This design was run with a modified .lib file in place of the original IHP SG13G2 PDK's. Gate delays, capacitances and power were changed (see the excerpt below), so these are not the results of the original IHP SG13G2. The PDK's .lef, .gds and wire RC files are unchanged.

--- src/rtl/io_controller.sv ---
// io_controller: loads a header and data words into memory, kicks a solver, then streams the result region back
// Ports:
//   clk, reset (sync, active-low)           clock and reset
//   intrpt, cmd, data_in                    feeder command strobe (cmd 1 = load, 0 = process) and data
//   done, data_out, data_oe                 acknowledge / result strobe, result or header word, bus drive enable
//   mem_we, mem_addr, mem_wdata, mem_rdata  memory port, 1-cycle read latency
//   solver_start, solver_done               solver pulse handshake
//   err                                     sticky load-overflow flag
// Optional: define ROW_SEP_EN to insert an all-ones separator word after every row of N elements except the last.
module io_controller #(
  parameter int ADDR_W   = 10,
  parameter int RES_BASE = 512
) (
  input  logic              clk,
  input  logic              reset,
  input  logic              intrpt,
  input  logic              cmd,
  output logic              done,
  input  logic [31:0]       data_in,
  output logic [31:0]       data_out,
  output logic              data_oe,
  output logic              mem_we,
  output logic [ADDR_W-1:0] mem_addr,
  output logic [31:0]       mem_wdata,
  input  logic [31:0]       mem_rdata,
  output logic              solver_start,
  input  logic              solver_done,
  output logic              err
);
  typedef enum logic [3:0] {IDLE, LOAD, ACK, WAIT_LOW, START, RUN, HDR, RD, STREAM, SEP, FINISH} state_t;
  localparam logic [ADDR_W-1:0] RES_A = ADDR_W'(RES_BASE);
  state_t state_q;
  logic done_q, oe_q, we_q, start_q, err_q, hdr_q;
  logic [31:0] dout_q, wdata_q;
  logic [ADDR_W-1:0] addr_q, ld_cnt_q;
  logic [9:0] idx_q, idx_d, elems;
  logic [5:0] n_q;
  logic [3:0] t_q;
`ifdef ROW_SEP_EN
  logic [5:0] col_q;
`endif
  always_comb begin
    idx_d = idx_q + 10'd1;
    elems = 10'(t_q) * 10'(n_q);
  end
  // The read issued in RD returns during STREAM, so the word is forwarded straight from the memory port.
  assign data_out     = (state_q == STREAM) ? mem_rdata : dout_q;
  assign done         = done_q;
  assign data_oe      = oe_q;
  assign mem_we       = we_q;
  assign mem_addr     = addr_q;
  assign mem_wdata    = wdata_q;
  assign solver_start = start_q;
  assign err          = err_q;
  always_ff @(posedge clk) begin
    if (!reset) begin
      state_q  <= IDLE;
      done_q   <= 1'b0;
      oe_q     <= 1'b0;
      we_q     <= 1'b0;
      start_q  <= 1'b0;
      err_q    <= 1'b0;
      hdr_q    <= 1'b1;
      dout_q   <= '0;
      wdata_q  <= '0;
      addr_q   <= '0;
      ld_cnt_q <= '0;
      idx_q    <= '0;
      n_q      <= '0;
      t_q      <= '0;
`ifdef ROW_SEP_EN
      col_q    <= '0;
`endif
    end else begin
      done_q  <= 1'b0;
      oe_q    <= 1'b0;
      we_q    <= 1'b0;
      start_q <= 1'b0;
      case (state_q)
        IDLE: begin
          if (intrpt && cmd) state_q <= LOAD;
          else if (intrpt) begin
            state_q <= START;
            start_q <= 1'b1;
          end
        end
        LOAD: begin
          state_q <= ACK;
          done_q  <= 1'b1;
          if (hdr_q) begin
            t_q   <= data_in[3:0];
            n_q   <= data_in[9:4];
            hdr_q <= 1'b0;
          end else if (ld_cnt_q == RES_A) err_q <= 1'b1;
          else begin
            we_q     <= 1'b1;
            addr_q   <= ld_cnt_q;
            wdata_q  <= data_in;
            ld_cnt_q <= ld_cnt_q + ADDR_W'(1);
          end
        end
        ACK: state_q <= WAIT_LOW;
        // The final load is followed directly by a process command without intrpt dropping.
        WAIT_LOW: begin
          if (!intrpt) state_q <= IDLE;
          else if (!cmd) begin
            state_q <= START;
            start_q <= 1'b1;
          end
        end
        START: state_q <= RUN;
        RUN: begin
          if (solver_done) begin
            state_q <= HDR;
            done_q  <= 1'b1;
            oe_q    <= 1'b1;
            dout_q  <= {22'b0, n_q, t_q};
          end
        end
        HDR: begin
          if (elems == '0) state_q <= FINISH;
          else begin
            state_q <= RD;
            addr_q  <= RES_A + ADDR_W'(idx_q);
          end
        end
        RD: begin
          state_q <= STREAM;
          done_q  <= 1'b1;
          oe_q    <= 1'b1;
        end
        STREAM: begin
          idx_q <= idx_d;
          if (idx_d == elems) state_q <= FINISH;
`ifdef ROW_SEP_EN
          else if (col_q + 6'd1 == n_q) begin
            state_q <= SEP;
            col_q   <= '0;
            done_q  <= 1'b1;
            oe_q    <= 1'b1;
            dout_q  <= '1;
          end
`endif
          else begin
            state_q <= RD;
            addr_q  <= RES_A + ADDR_W'(idx_d);
`ifdef ROW_SEP_EN
            col_q   <= col_q + 6'd1;
`endif
          end
        end
        SEP: begin
          state_q <= RD;
          addr_q  <= RES_A + ADDR_W'(idx_q);
        end
        FINISH: state_q <= FINISH;
        default: state_q <= IDLE;
      endcase
    end
  end
endmodule
--- config.mk ---
export PLATFORM = ihp-sg13g2
export DESIGN_NAME = io_controller
export DESIGN_NICKNAME = d
export VERILOG_FILES = /design/src/rtl/io_controller.sv
export SDC_FILE = /design/constraint.sdc
export NUM_CORES = 1
export LEC_CHECK = 0
export CORE_MARGIN = 20
export CORE_UTILIZATION = 45
export DETAILED_ROUTE_END_ITERATION = 8
export DONT_BUFFER_PORTS = 1
export LIB_FILES = /design/modified/sg13g2_stdcell_typ_1p20V_25C.lib
export PLACE_DENSITY = 0.57
export SETUP_SLACK_MARGIN = 0.05
export SYNTH_ARGS = -nofsm -noshare
export SYNTH_HDL_FRONTEND = slang
export SYNTH_SLANG_ARGS = --single-unit
--- constraint.sdc ---
create_clock -name clk -period 6.55 [get_ports clk]
set_clock_uncertainty 0.2 [all_clocks]
set_input_delay 0.655 -clock clk [delete_from_list [all_inputs] [get_ports clk]]
set_output_delay 0.655 -clock clk [all_outputs]
set_load 0.005 [all_outputs]
--- ihp-sg13g2_excerpts/config.mk ---
# Excerpt of ihp-sg13g2/config.mk
# The design's config.mk overrides what is set with ?=.
export DONT_USE_CELLS += \
sg13g2_lgcp_1 \
sg13g2_sighold \
sg13g2_slgcp_1 \
sg13g2_dfrbp_2
export MIN_ROUTING_LAYER    ?= Metal2
export MAX_ROUTING_LAYER    ?= Metal5
--- ihp-sg13g2_excerpts/tech.lef ---
# Excerpt of ihp-sg13g2/lef/sg13g2_tech.lef
LAYER Metal1
  TYPE ROUTING ;
  DIRECTION HORIZONTAL ;
  PITCH 0.42 ;
  WIDTH 0.16 ;
END Metal1
LAYER Metal2
  TYPE ROUTING ;
  DIRECTION VERTICAL ;
  PITCH 0.48 ;
  WIDTH 0.20 ;
END Metal2
LAYER Metal3
  TYPE ROUTING ;
  DIRECTION HORIZONTAL ;
  PITCH 0.42 ;
  WIDTH 0.20 ;
END Metal3
LAYER Metal4
  TYPE ROUTING ;
  DIRECTION VERTICAL ;
  PITCH 0.48 ;
  WIDTH 0.20 ;
END Metal4
LAYER Metal5
  TYPE ROUTING ;
  DIRECTION HORIZONTAL ;
  PITCH 0.42 ;
  WIDTH 0.20 ;
END Metal5
# Excerpt of ihp-sg13g2/lef/sg13g2_stdcell.lef
SITE CoreSite
  CLASS CORE ;
  SIZE 0.48 BY 3.78 ;
END CoreSite
--- ihp-sg13g2_excerpts/setRC.tcl ---
# Excerpt of ihp-sg13g2/setRC.tcl
# kohm/um and pF/um, for estimates until the routed wires are extracted.
set_layer_rc -layer Metal2 -resistance 2.53519E-03 -capacitance 1.69121E-04
set_layer_rc -layer Metal3 -resistance 1.54329E-03 -capacitance 1.82832E-04
set_layer_rc -layer Metal4 -resistance 6.31424E-04 -capacitance 1.66454E-04
set_layer_rc -layer Metal5 -resistance 6.84051E-04 -capacitance 8.57431E-05
set_wire_rc -signal -resistance 2.07259E-03 -capacitance 1.73072E-04
set_wire_rc -clock -resistance 2.48603E-03 -capacitance 1.44812E-04
--- ihp-sg13g2_excerpts/modified/cells.lib ---
/* modified .lib: these are not the original PDK's values */
/* An excerpt, not the whole library; the values are the modified ones that the flow read. Cells:
   for some kinds of gate, the type with the most instances after synthesis (run 1). It also covers
   part of the worst setup path after layout (run 1). Delay tables are given for some arcs of that
   path, cut to the rows and columns near its slews and loads. Of an arc's conditions, only those
   that set its delay on the path are kept. The other tables are samples, cut to their first index
   points. Everything else is left out. */
/* /design/modified/sg13g2_stdcell_typ_1p20V_25C.lib (modified) */
library (sg13g2_stdcell_typ_1p20V_25C) {
  delay_model : table_lookup;
  capacitive_load_unit (1,pf);
  leakage_power_unit : "1pW";
  time_unit : "1ns";
  voltage_unit : "1V";
  nom_voltage : 1.2;
  power_lut_template (POWER_7x7ds1) {
    variable_1 : input_transition_time;
    variable_2 : total_output_net_capacitance;
  }
  lu_table_template (TIMING_DELAY_7x7ds1) {
    variable_1 : input_net_transition;
    variable_2 : total_output_net_capacitance;
  }
  power_lut_template (passive_POWER_7x1ds1) {
    variable_1 : input_transition_time;
  }
  cell (sg13g2_a21oi_1) {
    area : 9.072;
    cell_leakage_power : 105.319;
    pin (Y) {
      direction : "output";
      function : "!((A1*A2)+B1)";
    }
    pin (A1) {
      direction : "input";
      capacitance : 0.00316462;
      rise_capacitance : 0.00313522;
      fall_capacitance : 0.00319402;
    }
    pin (A2) {
      direction : "input";
      capacitance : 0.00320196;
      rise_capacitance : 0.00325061;
      fall_capacitance : 0.00315332;
    }
    pin (B1) {
      direction : "input";
      capacitance : 0.0030222;
      rise_capacitance : 0.00309624;
      fall_capacitance : 0.00294818;
    }
  }
  cell (sg13g2_a221oi_1) {
    area : 14.5152;
    pin (Y) {
      direction : "output";
      function : "!((A1*A2)+(B1*B2)+C1)";
      timing () {
        related_pin : "A2";
        timing_sense : negative_unate;
        timing_type : combinational;
        when : "(A1 * B1 * !B2 * !C1)";
        cell_rise (TIMING_DELAY_7x7ds1) {
          index_1 ("0.0186, 0.0966");
          index_2 ("0.001, 0.0234, 0.039");
          values ( \
            "0.102014, 0.27372, 0.391738", \
            "0.128044, 0.300831, 0.419026" \
          );
        }
      }
    }
    pin (A1) {
      direction : "input";
      capacitance : 0.00311488;
      rise_capacitance : 0.00308831;
      fall_capacitance : 0.00314144;
    }
    pin (A2) {
      direction : "input";
      capacitance : 0.00315259;
      rise_capacitance : 0.0032033;
      fall_capacitance : 0.0031019;
    }
    pin (B1) {
      direction : "input";
      capacitance : 0.00307076;
      rise_capacitance : 0.00306202;
      fall_capacitance : 0.00307949;
    }
    pin (B2) {
      direction : "input";
      capacitance : 0.00317162;
      rise_capacitance : 0.00323951;
      fall_capacitance : 0.00310374;
    }
    pin (C1) {
      direction : "input";
      capacitance : 0.0029987;
      rise_capacitance : 0.00308004;
      fall_capacitance : 0.00291735;
    }
  }
  cell (sg13g2_and2_1) {
    area : 9.072;
    cell_leakage_power : 100.455;
    pin (X) {
      direction : "output";
      function : "(A*B)";
      timing () {
        related_pin : "A";
        timing_sense : positive_unate;
        timing_type : combinational;
        cell_rise (TIMING_DELAY_7x7ds1) {
          index_1 ("0.0186, 0.0966, 0.174");
          index_2 ("0.001, 0.0234");
          values ( \
            "0.0682864, 0.139134", \
            "0.101442, 0.173292", \
            "0.123199, 0.195901" \
          );
        }
      }
      internal_power () {
        related_pin : "B";
        rise_power (POWER_7x7ds1) {
          index_1 ("0.0186, 0.0966");
          index_2 ("0.001, 0.0234, 0.039");
          values ( \
            "0.0111248, 0.0116978, 0.0117011", \
            "0.0107738, 0.0112867, 0.0114239" \
          );
        }
      }
    }
    pin (A) {
      direction : "input";
      capacitance : 0.00239001;
      rise_capacitance : 0.00239171;
      fall_capacitance : 0.0023883;
    }
    pin (B) {
      direction : "input";
      capacitance : 0.00238395;
      rise_capacitance : 0.00243413;
      fall_capacitance : 0.00233378;
    }
  }
  cell (sg13g2_buf_1) {
    area : 7.2576;
    cell_leakage_power : 98.1821;
    pin (X) {
      direction : "output";
      function : "A";
      timing () {
        related_pin : "A";
        timing_sense : positive_unate;
        timing_type : combinational;
        cell_rise (TIMING_DELAY_7x7ds1) {
          index_1 ("0.0186, 0.0966, 0.174, 0.3294");
          index_2 ("0.0234, 0.039, 0.0648");
          values ( \
            "0.12454, 0.171602, 0.249285", \
            "0.161166, 0.208305, 0.285865", \
            "0.184441, 0.23149, 0.309181", \
            "0.21892, 0.265881, 0.343221" \
          );
        }
      }
    }
    pin (A) {
      direction : "input";
      capacitance : 0.00217285;
      rise_capacitance : 0.00220102;
      fall_capacitance : 0.00214469;
    }
  }
  cell (sg13g2_dfrbpq_1) {
    area : 48.9888;
    cell_leakage_power : 449.254;
    pin (Q) {
      direction : "output";
      function : "IQ";
      timing () {
        related_pin : "CLK";
        timing_sense : non_unate;
        timing_type : rising_edge;
        cell_rise (TIMING_DELAY_7x7ds1) {
          index_1 ("0.0186, 0.0966");
          index_2 ("0.001, 0.0234, 0.039");
          values ( \
            "0.189138, 0.268083, 0.320495", \
            "0.234598, 0.314239, 0.366792" \
          );
        }
      }
    }
    pin (CLK) {
      direction : "input";
      capacitance : 0.00268659;
      rise_capacitance : 0.00288027;
      fall_capacitance : 0.00246063;
      internal_power () {
        rise_power (passive_POWER_7x1ds1) {
          index_1 ("0.0186, 0.0966, 0.174");
          values ( \
            "0.0160179, 0.0154577, 0.015496" \
          );
        }
      }
    }
    pin (D) {
      direction : "input";
      capacitance : 0.00137703;
      rise_capacitance : 0.00136724;
      fall_capacitance : 0.00138683;
    }
    pin (RESET_B) {
      direction : "input";
      capacitance : 0.00493406;
      rise_capacitance : 0.00494369;
      fall_capacitance : 0.00492603;
    }
    ff (IQ,IQN) {
      clear : "RESET_B'";
      clocked_on : "CLK";
      next_state : "D";
    }
  }
  cell (sg13g2_inv_1) {
    area : 5.4432;
    cell_leakage_power : 42.8422;
    pin (Y) {
      direction : "output";
      function : "!(A)";
      timing () {
        related_pin : "A";
        timing_sense : negative_unate;
        timing_type : combinational;
        cell_rise (TIMING_DELAY_7x7ds1) {
          index_1 ("0.0186, 0.0966");
          index_2 ("0.001, 0.0234");
          values ( \
            "0.0189195, 0.0781051", \
            "0.0366467, 0.117189" \
          );
        }
      }
    }
    pin (A) {
      direction : "input";
      capacitance : 0.00275275;
      rise_capacitance : 0.00280243;
      fall_capacitance : 0.00270308;
    }
  }
  cell (sg13g2_mux2_1) {
    area : 18.144;
    cell_leakage_power : 315.314;
    pin (X) {
      direction : "output";
      function : "(!S*A0)+(S*A1)";
      timing () {
        related_pin : "S";
        timing_sense : negative_unate;
        timing_type : combinational;
        when : "(A0 * !A1)";
        cell_fall (TIMING_DELAY_7x7ds1) {
          index_1 ("0.0186, 0.0966, 0.174, 0.3294");
          index_2 ("0.001, 0.0234, 0.039, 0.0648");
          values ( \
            "0.110886, 0.163747, 0.192649, 0.239238", \
            "0.137594, 0.190398, 0.219397, 0.265994", \
            "0.154613, 0.207322, 0.236441, 0.283006", \
            "0.179026, 0.23181, 0.260849, 0.307497" \
          );
        }
      }
      internal_power () {
        related_pin : "S";
        rise_power (POWER_7x7ds1) {
          index_1 ("0.0186, 0.0966, 0.174");
          index_2 ("0.001, 0.0234, 0.039");
          values ( \
            "0.00835063, 0.00870078, 0.00872608", \
            "0.0082666, 0.00859899, 0.00865272", \
            "0.00823789, 0.00850515, 0.00856182" \
          );
        }
      }
    }
    pin (A0) {
      direction : "input";
      capacitance : 0.00261372;
      rise_capacitance : 0.00265363;
      fall_capacitance : 0.0025738;
    }
    pin (A1) {
      direction : "input";
      capacitance : 0.00271153;
      rise_capacitance : 0.00275129;
      fall_capacitance : 0.00267178;
    }
    pin (S) {
      direction : "input";
      capacitance : 0.00474729;
      rise_capacitance : 0.00479079;
      fall_capacitance : 0.00470379;
    }
  }
  cell (sg13g2_nand2_1) {
    area : 7.2576;
    cell_leakage_power : 67.4338;
    pin (Y) {
      direction : "output";
      function : "!(A*B)";
    }
    pin (A) {
      direction : "input";
      capacitance : 0.00331882;
      rise_capacitance : 0.00336679;
      fall_capacitance : 0.00327085;
    }
    pin (B) {
      direction : "input";
      capacitance : 0.00342484;
      rise_capacitance : 0.00356043;
      fall_capacitance : 0.00328923;
    }
  }
  cell (sg13g2_nand3b_1) {
    area : 12.7008;
    pin (Y) {
      direction : "output";
      function : "!(!A_N*B*C)";
      timing () {
        related_pin : "B";
        timing_sense : negative_unate;
        timing_type : combinational;
        cell_rise (TIMING_DELAY_7x7ds1) {
          index_1 ("0.0186, 0.0966");
          index_2 ("0.001, 0.0234");
          values ( \
            "0.0242164, 0.0773935", \
            "0.0473409, 0.113387" \
          );
        }
      }
    }
    pin (A_N) {
      direction : "input";
      capacitance : 0.00255594;
      rise_capacitance : 0.0025904;
      fall_capacitance : 0.00252148;
    }
    pin (B) {
      direction : "input";
      capacitance : 0.00341905;
      rise_capacitance : 0.00354061;
      fall_capacitance : 0.00329749;
    }
    pin (C) {
      direction : "input";
      capacitance : 0.00343832;
      rise_capacitance : 0.00357782;
      fall_capacitance : 0.00329881;
    }
  }
  cell (sg13g2_nor2_1) {
    area : 7.2576;
    cell_leakage_power : 64.6803;
    pin (Y) {
      direction : "output";
      function : "!(A+B)";
      timing () {
        related_pin : "A";
        timing_sense : negative_unate;
        timing_type : combinational;
        cell_rise (TIMING_DELAY_7x7ds1) {
          index_1 ("0.0186, 0.0966");
          index_2 ("0.001, 0.0234");
          values ( \
            "0.0331388, 0.136604", \
            "0.0518324, 0.161192" \
          );
        }
      }
    }
    pin (A) {
      direction : "input";
      capacitance : 0.00374004;
      rise_capacitance : 0.00370498;
      fall_capacitance : 0.00377509;
    }
    pin (B) {
      direction : "input";
      capacitance : 0.00359044;
      rise_capacitance : 0.00368111;
      fall_capacitance : 0.00349977;
    }
  }
  cell (sg13g2_o21ai_1) {
    area : 9.072;
    cell_leakage_power : 143.103;
    pin (Y) {
      direction : "output";
      function : "!((A1+A2)*B1)";
      timing () {
        related_pin : "A1";
        timing_sense : negative_unate;
        timing_type : combinational;
        cell_rise (TIMING_DELAY_7x7ds1) {
          index_1 ("0.0966, 0.174, 0.3294");
          index_2 ("0.001, 0.0234");
          values ( \
            "0.0819995, 0.220188", \
            "0.0979402, 0.244038", \
            "0.120555, 0.287688" \
          );
        }
      }
    }
    pin (A1) {
      direction : "input";
      capacitance : 0.00310183;
      rise_capacitance : 0.00318705;
      fall_capacitance : 0.00301661;
    }
    pin (A2) {
      direction : "input";
      capacitance : 0.00307335;
      rise_capacitance : 0.00324534;
      fall_capacitance : 0.00290137;
    }
    pin (B1) {
      direction : "input";
      capacitance : 0.00295286;
      rise_capacitance : 0.00303565;
      fall_capacitance : 0.00287007;
    }
  }
  cell (sg13g2_or2_1) {
    area : 9.072;
    cell_leakage_power : 122.938;
    pin (X) {
      direction : "output";
      function : "(A+B)";
    }
    pin (A) {
      direction : "input";
      capacitance : 0.00246875;
      rise_capacitance : 0.0024593;
      fall_capacitance : 0.00247819;
    }
    pin (B) {
      direction : "input";
      capacitance : 0.00229712;
      rise_capacitance : 0.00234896;
      fall_capacitance : 0.00224527;
    }
  }
  cell (sg13g2_or3_1) {
    area : 12.7008;
    pin (X) {
      direction : "output";
      function : "(A+B+C)";
      timing () {
        related_pin : "A";
        timing_sense : positive_unate;
        timing_type : combinational;
        cell_fall (TIMING_DELAY_7x7ds1) {
          index_1 ("0.0966, 0.174, 0.3294");
          index_2 ("0.001, 0.0234");
          values ( \
            "0.17597, 0.258579", \
            "0.19671, 0.28062", \
            "0.227284, 0.314741" \
          );
        }
      }
    }
    pin (A) {
      direction : "input";
      capacitance : 0.00259423;
      rise_capacitance : 0.00260481;
      fall_capacitance : 0.00258366;
    }
    pin (B) {
      direction : "input";
      capacitance : 0.00252763;
      rise_capacitance : 0.00256438;
      fall_capacitance : 0.00249088;
    }
    pin (C) {
      direction : "input";
      capacitance : 0.00240308;
      rise_capacitance : 0.00249939;
      fall_capacitance : 0.00230678;
    }
  }
  cell (sg13g2_tiehi) {
    area : 7.2576;
    cell_leakage_power : 49.3562;
    pin (L_HI) {
      direction : "output";
      function : "1";
    }
  }
  cell (sg13g2_xnor2_1) {
    area : 14.5152;
    cell_leakage_power : 146.075;
    pin (Y) {
      direction : "output";
      function : "!(A^B)";
    }
    pin (A) {
      direction : "input";
      capacitance : 0.00489096;
      rise_capacitance : 0.00491983;
      fall_capacitance : 0.00486208;
    }
    pin (B) {
      direction : "input";
      capacitance : 0.00442683;
      rise_capacitance : 0.00444536;
      fall_capacitance : 0.0044083;
    }
  }
  cell (sg13g2_xor2_1) {
    area : 14.5152;
    pin (X) {
      direction : "output";
      function : "(A^B)";
      timing () {
        related_pin : "B";
        timing_sense : positive_unate;
        timing_type : combinational;
        when : "!A";
        cell_rise (TIMING_DELAY_7x7ds1) {
          index_1 ("0.174, 0.3294");
          index_2 ("0.001, 0.0234");
          values ( \
            "0.112172, 0.22722", \
            "0.139836, 0.255166" \
          );
        }
      }
    }
    pin (A) {
      direction : "input";
      capacitance : 0.00499838;
      rise_capacitance : 0.00505788;
      fall_capacitance : 0.00493889;
    }
    pin (B) {
      direction : "input";
      capacitance : 0.00446798;
      rise_capacitance : 0.00453859;
      fall_capacitance : 0.00439737;
    }
  }
}
Results with the modified .lib:
-- The excerpt's cells in the synthesized netlist (run 1)
- cells by type (cell ; count ; area (um2)):
    dfrbpq_1 ; 92 ; 4507.0
    and2_1 ; 79 ; 716.7
    nand2_1 ; 72 ; 522.5
    nor2_1 ; 64 ; 464.5
    mux2_1 ; 59 ; 1070.5
    a21oi_1 ; 45 ; 408.2
    buf_1 ; 42 ; 304.8
    o21ai_1 ; 40 ; 362.9
    xnor2_1 ; 34 ; 493.5
    inv_1 ; 20 ; 108.9
    xor2_1 ; 18 ; 261.3
    a221oi_1 ; 16 ; 232.2
    or2_1 ; 10 ; 90.7
    nand3b_1 ; 6 ; 76.2
    or3_1 ; 3 ; 38.1
    tiehi ; 1 ; 7.3
    other types (18) ; 156 ; 1873.7
    all cells ; 757 ; 11539.1

-- Slew, load and delay along the final worst setup path (run 1)
Loads are pin plus wire capacitance. Wire resistance can move a delay away from a plain table lookup.
- kind: register to register
- launch clock arrival: 0.3204 ns
- arc by arc (cell ; timing arc ; edges ; input wire delay (ns) ; slew at the input (ns) ; load (pF) ; cell delay (ns) ; output arrival (ns)):
    dfrbpq_1 ; CLK to Q ; rise to rise ; 0.0000 ; 0.0317 ; 0.0373 ; 0.3220 ; 0.6424
    buf_1 ; A to X ; rise to rise ; 0.0004 ; 0.1890 ; 0.0389 ; 0.2342 ; 0.8771
    xor2_1 ; B to X ; rise to rise ; 0.0004 ; 0.1773 ; 0.0124 ; 0.1712 ; 1.0487
    nand3_1 ; C to Y ; rise to fall ; 0.0001 ; 0.1202 ; 0.0042 ; 0.0902 ; 1.1390
    nand3b_1 ; B to Y ; fall to rise ; 0.0000 ; 0.0687 ; 0.0174 ; 0.0838 ; 1.2229
    mux2_1 ; S to X ; rise to fall ; 0.0003 ; 0.0816 ; 0.0372 ; 0.2106 ; 1.4338
    o21ai_1 ; A1 to Y ; fall to rise ; 0.0004 ; 0.1046 ; 0.0167 ; 0.1813 ; 1.6154
    nand3_1 ; C to Y ; rise to fall ; 0.0002 ; 0.1682 ; 0.0200 ; 0.1873 ; 1.8029
    mux2_1 ; S to X ; fall to rise ; 0.0002 ; 0.1586 ; 0.0041 ; 0.1399 ; 1.9430
    nand4_1 ; C to Y ; rise to fall ; 0.0000 ; 0.0288 ; 0.0164 ; 0.1704 ; 2.1135
    or3_1 ; A to X ; fall to fall ; 0.0001 ; 0.1724 ; 0.0067 ; 0.2177 ; 2.3313
    a221oi_1 ; A2 to Y ; fall to rise ; 0.0001 ; 0.0494 ; 0.0181 ; 0.2438 ; 2.5752
    a21o_1 ; A2 to X ; rise to rise ; 0.0002 ; 0.2434 ; 0.0187 ; 0.1858 ; 2.7612
    buf_1 ; A to X ; rise to rise ; 0.0003 ; 0.0772 ; 0.0546 ; 0.2454 ; 3.0069
    mux2_1 ; S to X ; rise to fall ; 0.0015 ; 0.2450 ; 0.0050 ; 0.1750 ; 3.1834
- arrival time: 3.1835 ns
- required time: 6.5335 ns
- slack: 3.3501 ns

Results with the modified .lib:
==> results of run 1 <==
[state kept, by name, indices dropped and copies added (netlist names)]
| register | cells |
|---|---|
| err | 1 |
| t_q | 4 |
| dout_q | 10 |
| mem_we | 1 |
| done | 1 |
| ld_cnt_q | 10 |
| mem_addr | 10 |
| hdr_q | 1 |
| n_q | 6 |
| mem_wdata | 32 |
| solver_start | 1 |
| state_q | 4 |
| idx_q | 10 |
| data_oe | 1 |
[worst min-delay path: stages (launching register included)]
cell      delay [ns]
dfrbpq_1        0.23
a21oi_1         0.05
nor2_1          0.03
[stage by stage]
step | total power, uW | worst slack (ns) | instance area, sq um | hold WS, ns
2_1_floorplan | 1490 | 4.11 | 12200 | 0.103
3_3_place_gp | 1500 | 3.54 | 11700 | 0.127
3_5_place_dp | 1510 | 3.41 | 11700 | 0.134
4_1_cts | 2050 | 3.36 | 12500 | 0.145
5_1_grt | 2100 | 3.17 | 12500 | 0.167
6_report | 2040 | 3.35 | 12500 | 0.141
[worst max-delay path by stage]
stage | startpoint | to | slack, ns | depth (start not counted)
global route | n_q[2] | mem_addr[5] | 3.17 | 14
detailed placement | n_q[2] | mem_addr[1] | 3.41 | 14
finish | n_q[2] | mem_addr[1] | 3.35 | 14
global placement | t_q[2] | mem_addr[2] | 3.54 | 14
floorplan | t_q[3] | mem_addr[2] | 4.11 | 15
CTS | n_q[2] | mem_addr[1] | 3.36 | 14
[area by class of cell]
class / count / area, sq um / share of cell area (%)
Inverter: 21 / 116 / 0.931
Clock buffer: 17 / 749 / 6.01
Clock inverter: 4 / 21.8 / 0.174
Tie cell: 92 / 668 / 5.35
Multi-Input combinational cell: 574 / 6040 / 48.4
Timing Repair Buffer: 52 / 377 / 3.02
Sequential cell: 92 / 4510 / 36.1
[cell usage in the layout (no fill, tap or decap), types with 24 or more instances in the layout]
cell type,Yosys,routed
nand2_1,72,72
xnor2_1,34,34
inv_1,20,24
o21ai_1,40,40
nor2_1,64,64
buf_1,42,52
mux2_1,59,59
tiehi,1,92
and2_1,79,79
nand3_1,33,33
a21oi_1,45,45
dfrbpq_1,92,92
[logic make-up after synthesis]
kind of cell           Yosys count  share of synthesized area (%)
AND/OR/NAND/NOR                337                           25.3
AO/OA/AOI/OAI                  126                           11.3
flip-flops                      92                           39.1
buffers and inverters           90                           8.55
multiplexers                    59                           9.28
XOR/XNOR                        52                           6.54
other                            1                         0.0629
[power by group through the flow]
stage,Sequential [uW],Clock [uW],Combinational (uW)
after global placement,1220,0,280
after floorplan,1200,0,281
after global routing,1220,569,315
after detailed placement,1220,0,284
final,1210,537,287
after CTS,1210,549,285
[routing by layer]
layer	wire, um	track usage, %	part of all wire [%]
Metal5	0	0	0
Metal4	670	0.357	2.8
Metal3	10900	13.0	46
Metal2	12000	19.3	51
==> impl_metrics.json, run 1 <==
{
  "synth_cell_type_count": 34,
  "slew-limit-headroom_pct": 83.0,
  "cp_slowest_stage_delay_ns": 0.32,
  "ys_ff_latch": 92,
  "yosysMostFrequentCell": "dfrbpq_1",
  "core_area_sq_um": 24800,
  "htreeDepth": 4,
  "r2r_end": "mem_addr[1]",
  "synth_cells": 757,
  "die_height_um": 200,
  "clockRootBuffer": "buf_8",
  "status": "complete, but fails checks",
  "final.min_clock_period_ns": 3.20,
  "worst_hold_startpoint": "err",
  "layout.cells.non_filler": 852,
  "drc": 0,
  "synth_area_sq_um": 11500,
  "finalHoldViolations": 0,
  "p_comb_share_pct": 14.1,
  "r2r_cells": 14,
  "slowest_stage": "dfrbpq_1",
  "violations": "max-fanout violations",
  "seq_area_frac_synth_pct": 39.1,
  "dr.pass1.iters": 4,
  "crit_chain": "buf_1, xor2_1, nand3_1, nand3b_1, mux2_1, o21ai_1, nand3_1, mux2_1, nand4_1, or3_1, a221oi_1, a21o_1, buf_1, mux2_1",
  "antenna_found_initial": 0,
  "cts_sinks": 92,
  "grt_start_max_net_pins": 52,
  "ant_nets": 0,
  "gp_congestion": 0.615,
  "viasPerCell": 6.09,
  "fillCellCount": 1444,
  "critPathCaptureType": "register",
  "syn_area_per_cell_sq_um": 15.2,
  "hp-class": "register to register",
  "synth_warnings": 1,
  "dr_total_vias": 5190,
  "tightest_slew_ns": 0.427,
  "diodes": 0,
  "startpoint_type": "register",
  "first_global_vias": 5230,
  "cts_tree": "built",
  "r2r_setup_slack_ns": 3.35,
  "critical_path_required_ns": 6.53,
  "rows": 41,
  "ios": 148,
  "rr_startpoint": "n_q[2]",
  "clk_latency_ns": 0.32,
  "placedCellCount": 831,
  "initial_core_util_pct": 46.6,
  "p_switching_uw": 363,
  "totalWireLength_um": 23600,
  "final_util_pct": 50.4,
  "slew_viol_final": 0,
  "syn_to_final_growth_pct": 8.13,
  "fin_crit_sh_pct": 48.9,
  "hold_buffers": 0,
  "path_class": "register to register",
  "max-vdd-ir-drop_v": 0.00414,
  "powerDensity_nw_per_um2": 163,
  "crit_arrival_ns": 3.18,
  "track_usage_pct": 7.99,
  "timing.fmax_mhz": 313,
  "grt_pass1_wl_um": 36300,
  "grt_remaining_overflow": 0,
  "clk_pin_slew_ns": 0.03,
  "cts_buffers": 17,
  "num-nets-final": 919,
  "drt_iter0_drc": 274,
  "drv_fanout": 1,
  "clockPowerShare_pct": 26.4,
  "crit_top_cell": "mux2_1",
  "synth_common_cells": "92 x dfrbpq_1, 79 x and2_1, 72 x nand2_1",
  "cts-resized-gates": 0,
  "wl_per_cell_um": 27.7,
  "critical-path-top-delay-family": "simple AND/OR/NAND/NOR gates",
  "worstHoldPathCells": 2,
  "ys.flop_type": "dfrbpq_1",
  "yosysTopAreaCellShare_pct": 39.1,
  "power_switching_share_pct": 17.8,
  "synth_area_leader_cell": "dfrbpq_1",
  "min_to": "err",
  "nWellTaps": 0,
  "die_x_um": 200,
  "path_max_fanout": 8,
  "internal-power_uw": 1670,
  "pwr-share-seq_pct": 59.5,
  "die_area_sq_um": 40100,
  "crit_buf_inv": 2,
  "tns_ns": 0,
  "hpwl_um": 19200,
  "setup_violations": 0,
  "leakagePower_uw": 0.709,
  "clock_path_buffers": 2,
  "max-cap-violations": 0,
  "port_buffers": 0,
  "yosys-top-cells-area": "dfrbpq_1 39%, mux2_1 9.3%, and2_1 6.2%",
  "rsz0062_at_grt": "no",
  "drive_gt1_share_pct": 2.58,
  "cts_setup_buffers": 0
}
Power figures use the tool's default switching activity.
==> inputs of run 2 (changes only) <==
- ABC_AREA: unset -> 1
- PLACE_DENSITY: 0.57 -> 0.6
- clock period: 6.55 -> 2.7 ns (I/O delays scaled with it)
Results with the modified .lib:
==> impl_metrics.json, run 2 <==
{
  "status": "complete, but fails checks",
  "violations": "max-fanout violations",
  "cp_slowest_stage_delay_ns": 0.29,
  "wl_per_cell_um": 23.9,
  "tightest_slew_ns": 0.235,
  "die_height_um": 188,
  "synth_warnings": 1,
  "place_ws_ns": 0.200,
  "drive_gt1_share_pct": 4.00,
  "critical_path_required_ns": 2.68,
  "powerDensity_nw_per_um2": 432,
  "setup_violations": 0,
  "crit_buf_inv": 1,
  "setup_ws_ns": 0.291,
  "synth_cells": 720,
  "critPathCaptureType": "register",
  "initial_core_util_pct": 46.5,
  "r2r_setup_slack_ns": 0.29,
  "r2r_end": "mem_addr[4]",
  "cts_buffers": 17,
  "dr.pass1.iters": 4,
  "num-nets-final": 943,
  "nWellTaps": 0,
  "hp-class": "input pin to register",
  "crit_cells": 18,
  "rsz0062_at_grt": "no",
  "finalHoldViolations": 0,
  "crit_chain": "nand2_2, xnor2_1, xor2_1, nand2_1, o21ai_1, nand3_1, o21ai_1, xor2_1, xnor2_1, nor2_1, nor2b_1, nand3_1, a21oi_1, nand3_1, nand3_1, buf_2, nor2b_1, nor2_1",
  "core_area_sq_um": 21200,
  "die_x_um": 188,
  "worst_hold_startpoint": "solver_done",
  "viasPerCell": 5.45,
  "min_to": "dout_q[2]",
  "drv_fanout": 1,
  "clock_path_buffers": 2,
  "synth_cell_type_count": 24,
  "slew-limit-headroom_pct": 90.6,
  "clk_latency_ns": 0.32,
  "crit_top_cell": "nand3_1",
  "drt_iter0_drc": 192,
  "grt_pass1_wl_um": 31500,
  "die_area_sq_um": 35300,
  "first_global_vias": 4705,
  "path_class": "register to register",
  "track_usage_pct": 7.73,
  "slew_viol_final": 0,
  "synth-compound-area-share_pct": 16.4,
  "grt_start_max_net_pins": 71,
  "largest_register_ffs": 32,
  "synth_mux_area_share_pct": 0,
  "ys.flop_type": "dfrbpq_1",
  "synth_xor_area_share_pct": 5.60,
  "max-cap-violations": 0,
  "ios": 148,
  "tns_ns": 0,
  "seq_area_frac_synth_pct": 45.8,
  "crit_arrival_ns": 2.39,
  "clk_pin_slew_ns": 0.03,
  "yosysTopAreaCellShare_pct": 45.8,
  "p_switching_uw": 890,
  "rr_startpoint": "t_q[2]",
  "drc": 0,
  "grt_remaining_overflow": 0,
  "ant_nets": 0,
  "startpoint_type": "register",
  "dr_total_vias": 4771,
  "cts_sinks": 92,
  "yosys-top-cells-area": "dfrbpq_1 46%, a21oi_1 8.4%, nand2_1 7.6%",
  "port_buffers": 0,
  "htreeDepth": 4,
  "mostFrequentLayoutCell": "inv_1",
  "syn_area_per_cell_sq_um": 13.7,
  "totalWireLength_um": 21000,
  "pwr-share-seq_pct": 62.0,
  "yosysMostFrequentCell": "inv_1",
  "antenna_found_initial": 0,
  "clockRootBuffer": "buf_8",
  "rows": 38,
  "synth_common_cells": "109 x inv_1, 103 x nand2_1, 92 x dfrbpq_1",
  "syn_to_final_growth_pct": 20.6,
  "synth_comb_area_leader": "simple AND/OR/NAND/NOR gates",
  "max-vdd-ir-drop_v": 0.00573,
  "hpwl_um": 16100,
  "clockPowerShare_pct": 25.3,
  "critPathLaunch": "t_q[2]",
  "diodes": 0,
  "cts_tree": "built",
  "synth_area_sq_um": 9840,
  "leakagePower_uw": 0.550,
  "slowest_stage": "dfrbpq_2",
  "gp_congestion": 0.631,
  "path_max_fanout": 8,
  "timing.fmax_mhz": 415,
  "ys_ff_latch": 92,
  "internal-power_uw": 4230,
  "final.min_clock_period_ns": 2.41,
  "fin_crit_sh_pct": 89.2,
  "final_cell_mix": "113 x inv_1, 103 x nand2_1, 92 x tiehi",
  "yosys.area_share.simple_pct": 21.9,
  "synth_area_leader_cell": "dfrbpq_1",
  "worstHoldPathCells": 3,
  "p_comb_share_pct": 12.7,
  "r2r_cells": 18,
  "critical-path-top-delay-family": "simple AND/OR/NAND/NOR gates",
  "power_switching_share_pct": 17.4
}
[run 2: cell count changes in the layout (fill, tap and decap cells not counted), moves of 14 or more]
| cell | previous run | this run |
|---|---|---|
| nand3_1 | 33 | 19 |
| a21oi_1 | 45 | 91 |
| inv_1 | 24 | 113 |
| nand2b_1 | 19 | 4 |
| mux2_1 | 59 | 0 |
| nor2b_1 | 5 | 45 |
| nand2_1 | 72 | 103 |
| dlygate4sd3_1 | 0 | 38 |
| o21ai_1 | 40 | 66 |
| and2_1 | 79 | 3 |
[run 2: timing repair]
action	in CTS	in global routing
hold endpoints to repair	71	0
setup buffers	0	2
endpoints found under the setup margin	0	9
hold buffers	38	0
resized for setup	0	8
[run 2: cells by family (layout without fill, tap and decap cells)]
kind of cell / count (synthesis) / in the layout
compound gates: 172 / 172
xor+xnor: 38 / 38
buf+inv: 153 / 218
flops: 92 / 92
other cells: 1 / 92
simple gates: 264 / 264
[run 2: power by group through the flow]
stage	clock network, uW	registers (uW)	logic, uW
after global routing	1370	3190	731
after detailed placement	0	3200	592
after CTS	1320	3170	658
final	1300	3170	652
after floorplan	0	3100	596
after global placement	0	3200	577
[run 2: final cells by class]
cell class | count | area, sq um
clock inverter | 4 | 21.8
tie | 92 | 668
timing repair buffer | 88 | 987
clock buffer | 17 | 749
multi-input combinational | 474 | 4330
inverter | 109 | 593
fill | 1177 | 9300
sequential | 92 | 4520
[run 2: metrics by stage]
stage	power, uW	hold WS, ns	instances	utilization (%)	instance area (sq um)
5_1_grt	5300	0.0156	876	56.1	11900
6_report	5120	0.0193	876	56.1	11900
2_1_floorplan	3700	0.0991	811	-	10500
4_1_cts	5150	0.000895	862	55.5	11700
3_3_place_gp	3770	0.116	803	48.9	10400
3_5_place_dp	3790	0.116	803	48.9	10400
[run 2: worst min-delay path, cell delays in order]
cell and delay, ns:
nand2_1 0.09, o21ai_1 0.07, a21oi_1 0.04
[run 2: per-layer routing]
| layer | vias up | wire length [um] | track usage, % |
|---|---|---|---|
| Metal5 | - | 0 | 0 |
| Metal4 | 0 | 455 | 0.0629 |
| Metal3 | 69 | 9830 | 12.8 |
| Metal1 | 2595 | - | - |
| Metal2 | 2107 | 10700 | 18.7 |
[run 2: worst max-delay path by stage]
stage	endpoint	slack, ns
final	mem_addr[4]	0.29
after global routing	mem_addr[4]	0.06
after CTS	mem_addr[4]	0.17
after detailed placement	mem_addr[4]	0.20
after global placement	mem_addr[5]	0.31
after floorplan	state_q[3]	0.62
==> inputs of run 3 (changes only) <==
- CELL_PAD_IN_SITES_DETAIL_PLACEMENT: unset -> 0
- CELL_PAD_IN_SITES_GLOBAL_PLACEMENT: unset -> 1
- CORE_UTILIZATION: 45 -> 43
- PLACE_DENSITY: 0.6 -> 0.74
Results with the modified .lib:
==> impl_metrics.json, run 3 (same netlist as run 2, synthesis figures left out) <==
{
  "status": "complete, but fails checks",
  "violations": "max-fanout violations",
  "worst_hold_startpoint": "dout_q[8]",
  "cts_sinks": 92,
  "rsz0062_at_grt": "no",
  "worstHoldPathCells": 2,
  "cts_tree": "built",
  "clock_path_buffers": 2,
  "grt_remaining_overflow": 0,
  "crit_top_cell": "nand2_2",
  "slowest_stage": "dfrbpq_1",
  "totalWireLength_um": 20600,
  "nWellTaps": 0,
  "setup_violations": 0,
  "mostFrequentLayoutCell": "inv_1",
  "die_x_um": 191,
  "r2r_end": "mem_addr[7]",
  "viasPerCell": 5.48,
  "grt_pass1_wl_um": 31400,
  "startpoint_type": "register",
  "slew_viol_final": 0,
  "antenna_found_initial": 0,
  "drv_fanout": 1,
  "max-vdd-ir-drop_v": 0.00456,
  "leakagePower_uw": 0.607,
  "dr_total_vias": 4788,
  "tightest_slew_ns": 0.212,
  "die_area_sq_um": 36600,
  "final_util_pct": 53.3,
  "rr_startpoint": "t_q[3]",
  "hp-class": "register to register",
  "clk_pin_slew_ns": 0.03,
  "first_global_vias": 4703,
  "r2r_cells": 23,
  "ant_nets": 0,
  "largest_register_ffs": 32,
  "cts_buffers": 17,
  "gp_congestion": 0.643,
  "path_max_fanout": 8,
  "clk_latency_ns": 0.33,
  "initial_core_util_pct": 44.3,
  "crit_chain": "nand2_2, nor2_1, inv_1, nand3_1, nand2_2, nand2_1, nand2_1, nand2_1, nand3_1, o21ai_1, nand2_1, nand2_2, nand2_2, nand2_2, nand2_2, nand2_2, xnor2_1, xnor2_1, nand3_1, nand3_1, buf_1, nor2b_1, nor2_1",
  "slew-limit-headroom_pct": 91.6,
  "drt_iter0_drc": 203,
  "wl_per_cell_um": 23.6,
  "hpwl_um": 16000,
  "powerDensity_nw_per_um2": 433,
  "grt_start_max_net_pins": 61,
  "finalHoldViolations": 0,
  "num-nets-final": 940,
  "r2r_setup_slack_ns": 0.28,
  "rows": 39,
  "fin_crit_sh_pct": 89.6,
  "crit_arrival_ns": 2.41,
  "htreeDepth": 4,
  "final.min_clock_period_ns": 2.42,
  "critPathCaptureType": "register",
  "diodes": 0,
  "final_cell_mix": "113 x inv_1, 103 x nand2_1, 92 x tiehi",
  "drc": 0,
  "timing.fmax_mhz": 413,
  "clockRootBuffer": "buf_8",
  "port_buffers": 0,
  "drive_gt1_share_pct": 3.55,
  "tns_ns": 0,
  "cp_slowest_stage_delay_ns": 0.33,
  "min_to": "dout_q[8]",
  "track_usage_pct": 7.49,
  "die_height_um": 191,
  "dr.pass1.iters": 4,
  "max-cap-violations": 0,
  "path_class": "register to register",
  "syn_to_final_growth_pct": 20.3,
  "critical_path_required_ns": 2.69,
  "core_area_sq_um": 22200,
  "ios": 148,
  "fillCellCount": 1273
}
## run 3: cell types whose count changed in the layout (fill, tap and decap cells not counted), sizes merged
cell	delta
buf	-3
## run 3: stage by stage
step	power, uW	cells	setup WS (ns)	area [sq um]	hold WS (ns)
6_report	5120	873	0.280	11800	0.125
5_1_grt	5310	873	0.0610	11800	0.155
4_1_cts	5160	859	0.0530	11700	0.128
3_5_place_dp	3790	800	0.194	10300	0.113
3_3_place_gp	3780	800	0.272	10300	0.116
2_1_floorplan	3700	811	0.617	10500	0.0991
## run 3: how the worst max path moves through the flow
stage,slack (ns),endpoint,cells past startpoint,start
after floorplan,0.62,state_q[3],20,t_q[2]
final,0.28,mem_addr[7],23,t_q[3]
after global placement,0.27,mem_addr[6],20,t_q[2]
after CTS,0.05,solver_start,5,reset
after detailed placement,0.19,mem_addr[7],20,t_q[2]
after global routing,0.06,mem_addr[7],20,t_q[3]
## run 3: timing repair
action                     in CTS  in global routing
hold endpoints to repair       73                  0
setup endpoints to repair       0                 10
resized for setup               0                  4
hold buffers                   38                  0
setup buffers                   0                  3
## run 3: critical path, delay by kind of cell, from the launching register on
kind / cells / cell delay, ns
buffers and inverters: 2 / 0.21
AOI/OAI and AO/OA: 1 / 0.14
DFF: 1 / 0.33
xor gates and xnor gates: 2 / 0.24
and+or+nand+nor: 18 / 1.16
## run 3: power by group
group          switching [uW]  total [uW]  internal [uW]
Clock                     401        1290            893
Combinational             353         659            307
Sequential                131        3170           3040
## run 3: routing by layer
metal,wire length [um],vias up,GRT usage (%)
Metal1,-,2593,-
Metal4,406,0,0.0986
Metal2,10300,2105,17.7
Metal5,0,-,0
Metal3,9970,90,12.7
## run 3: final cells by class
cell class	count	area, sq um	area share, %
tie cells	92	668	5.64
multi-input cells	474	4330	36.6
clock buffers	17	749	6.33
inverters	109	593	5.01
flip-flops and latches	92	4510	38.1
repair buffers	85	962	8.13
clock inverters	4	21.8	0.184
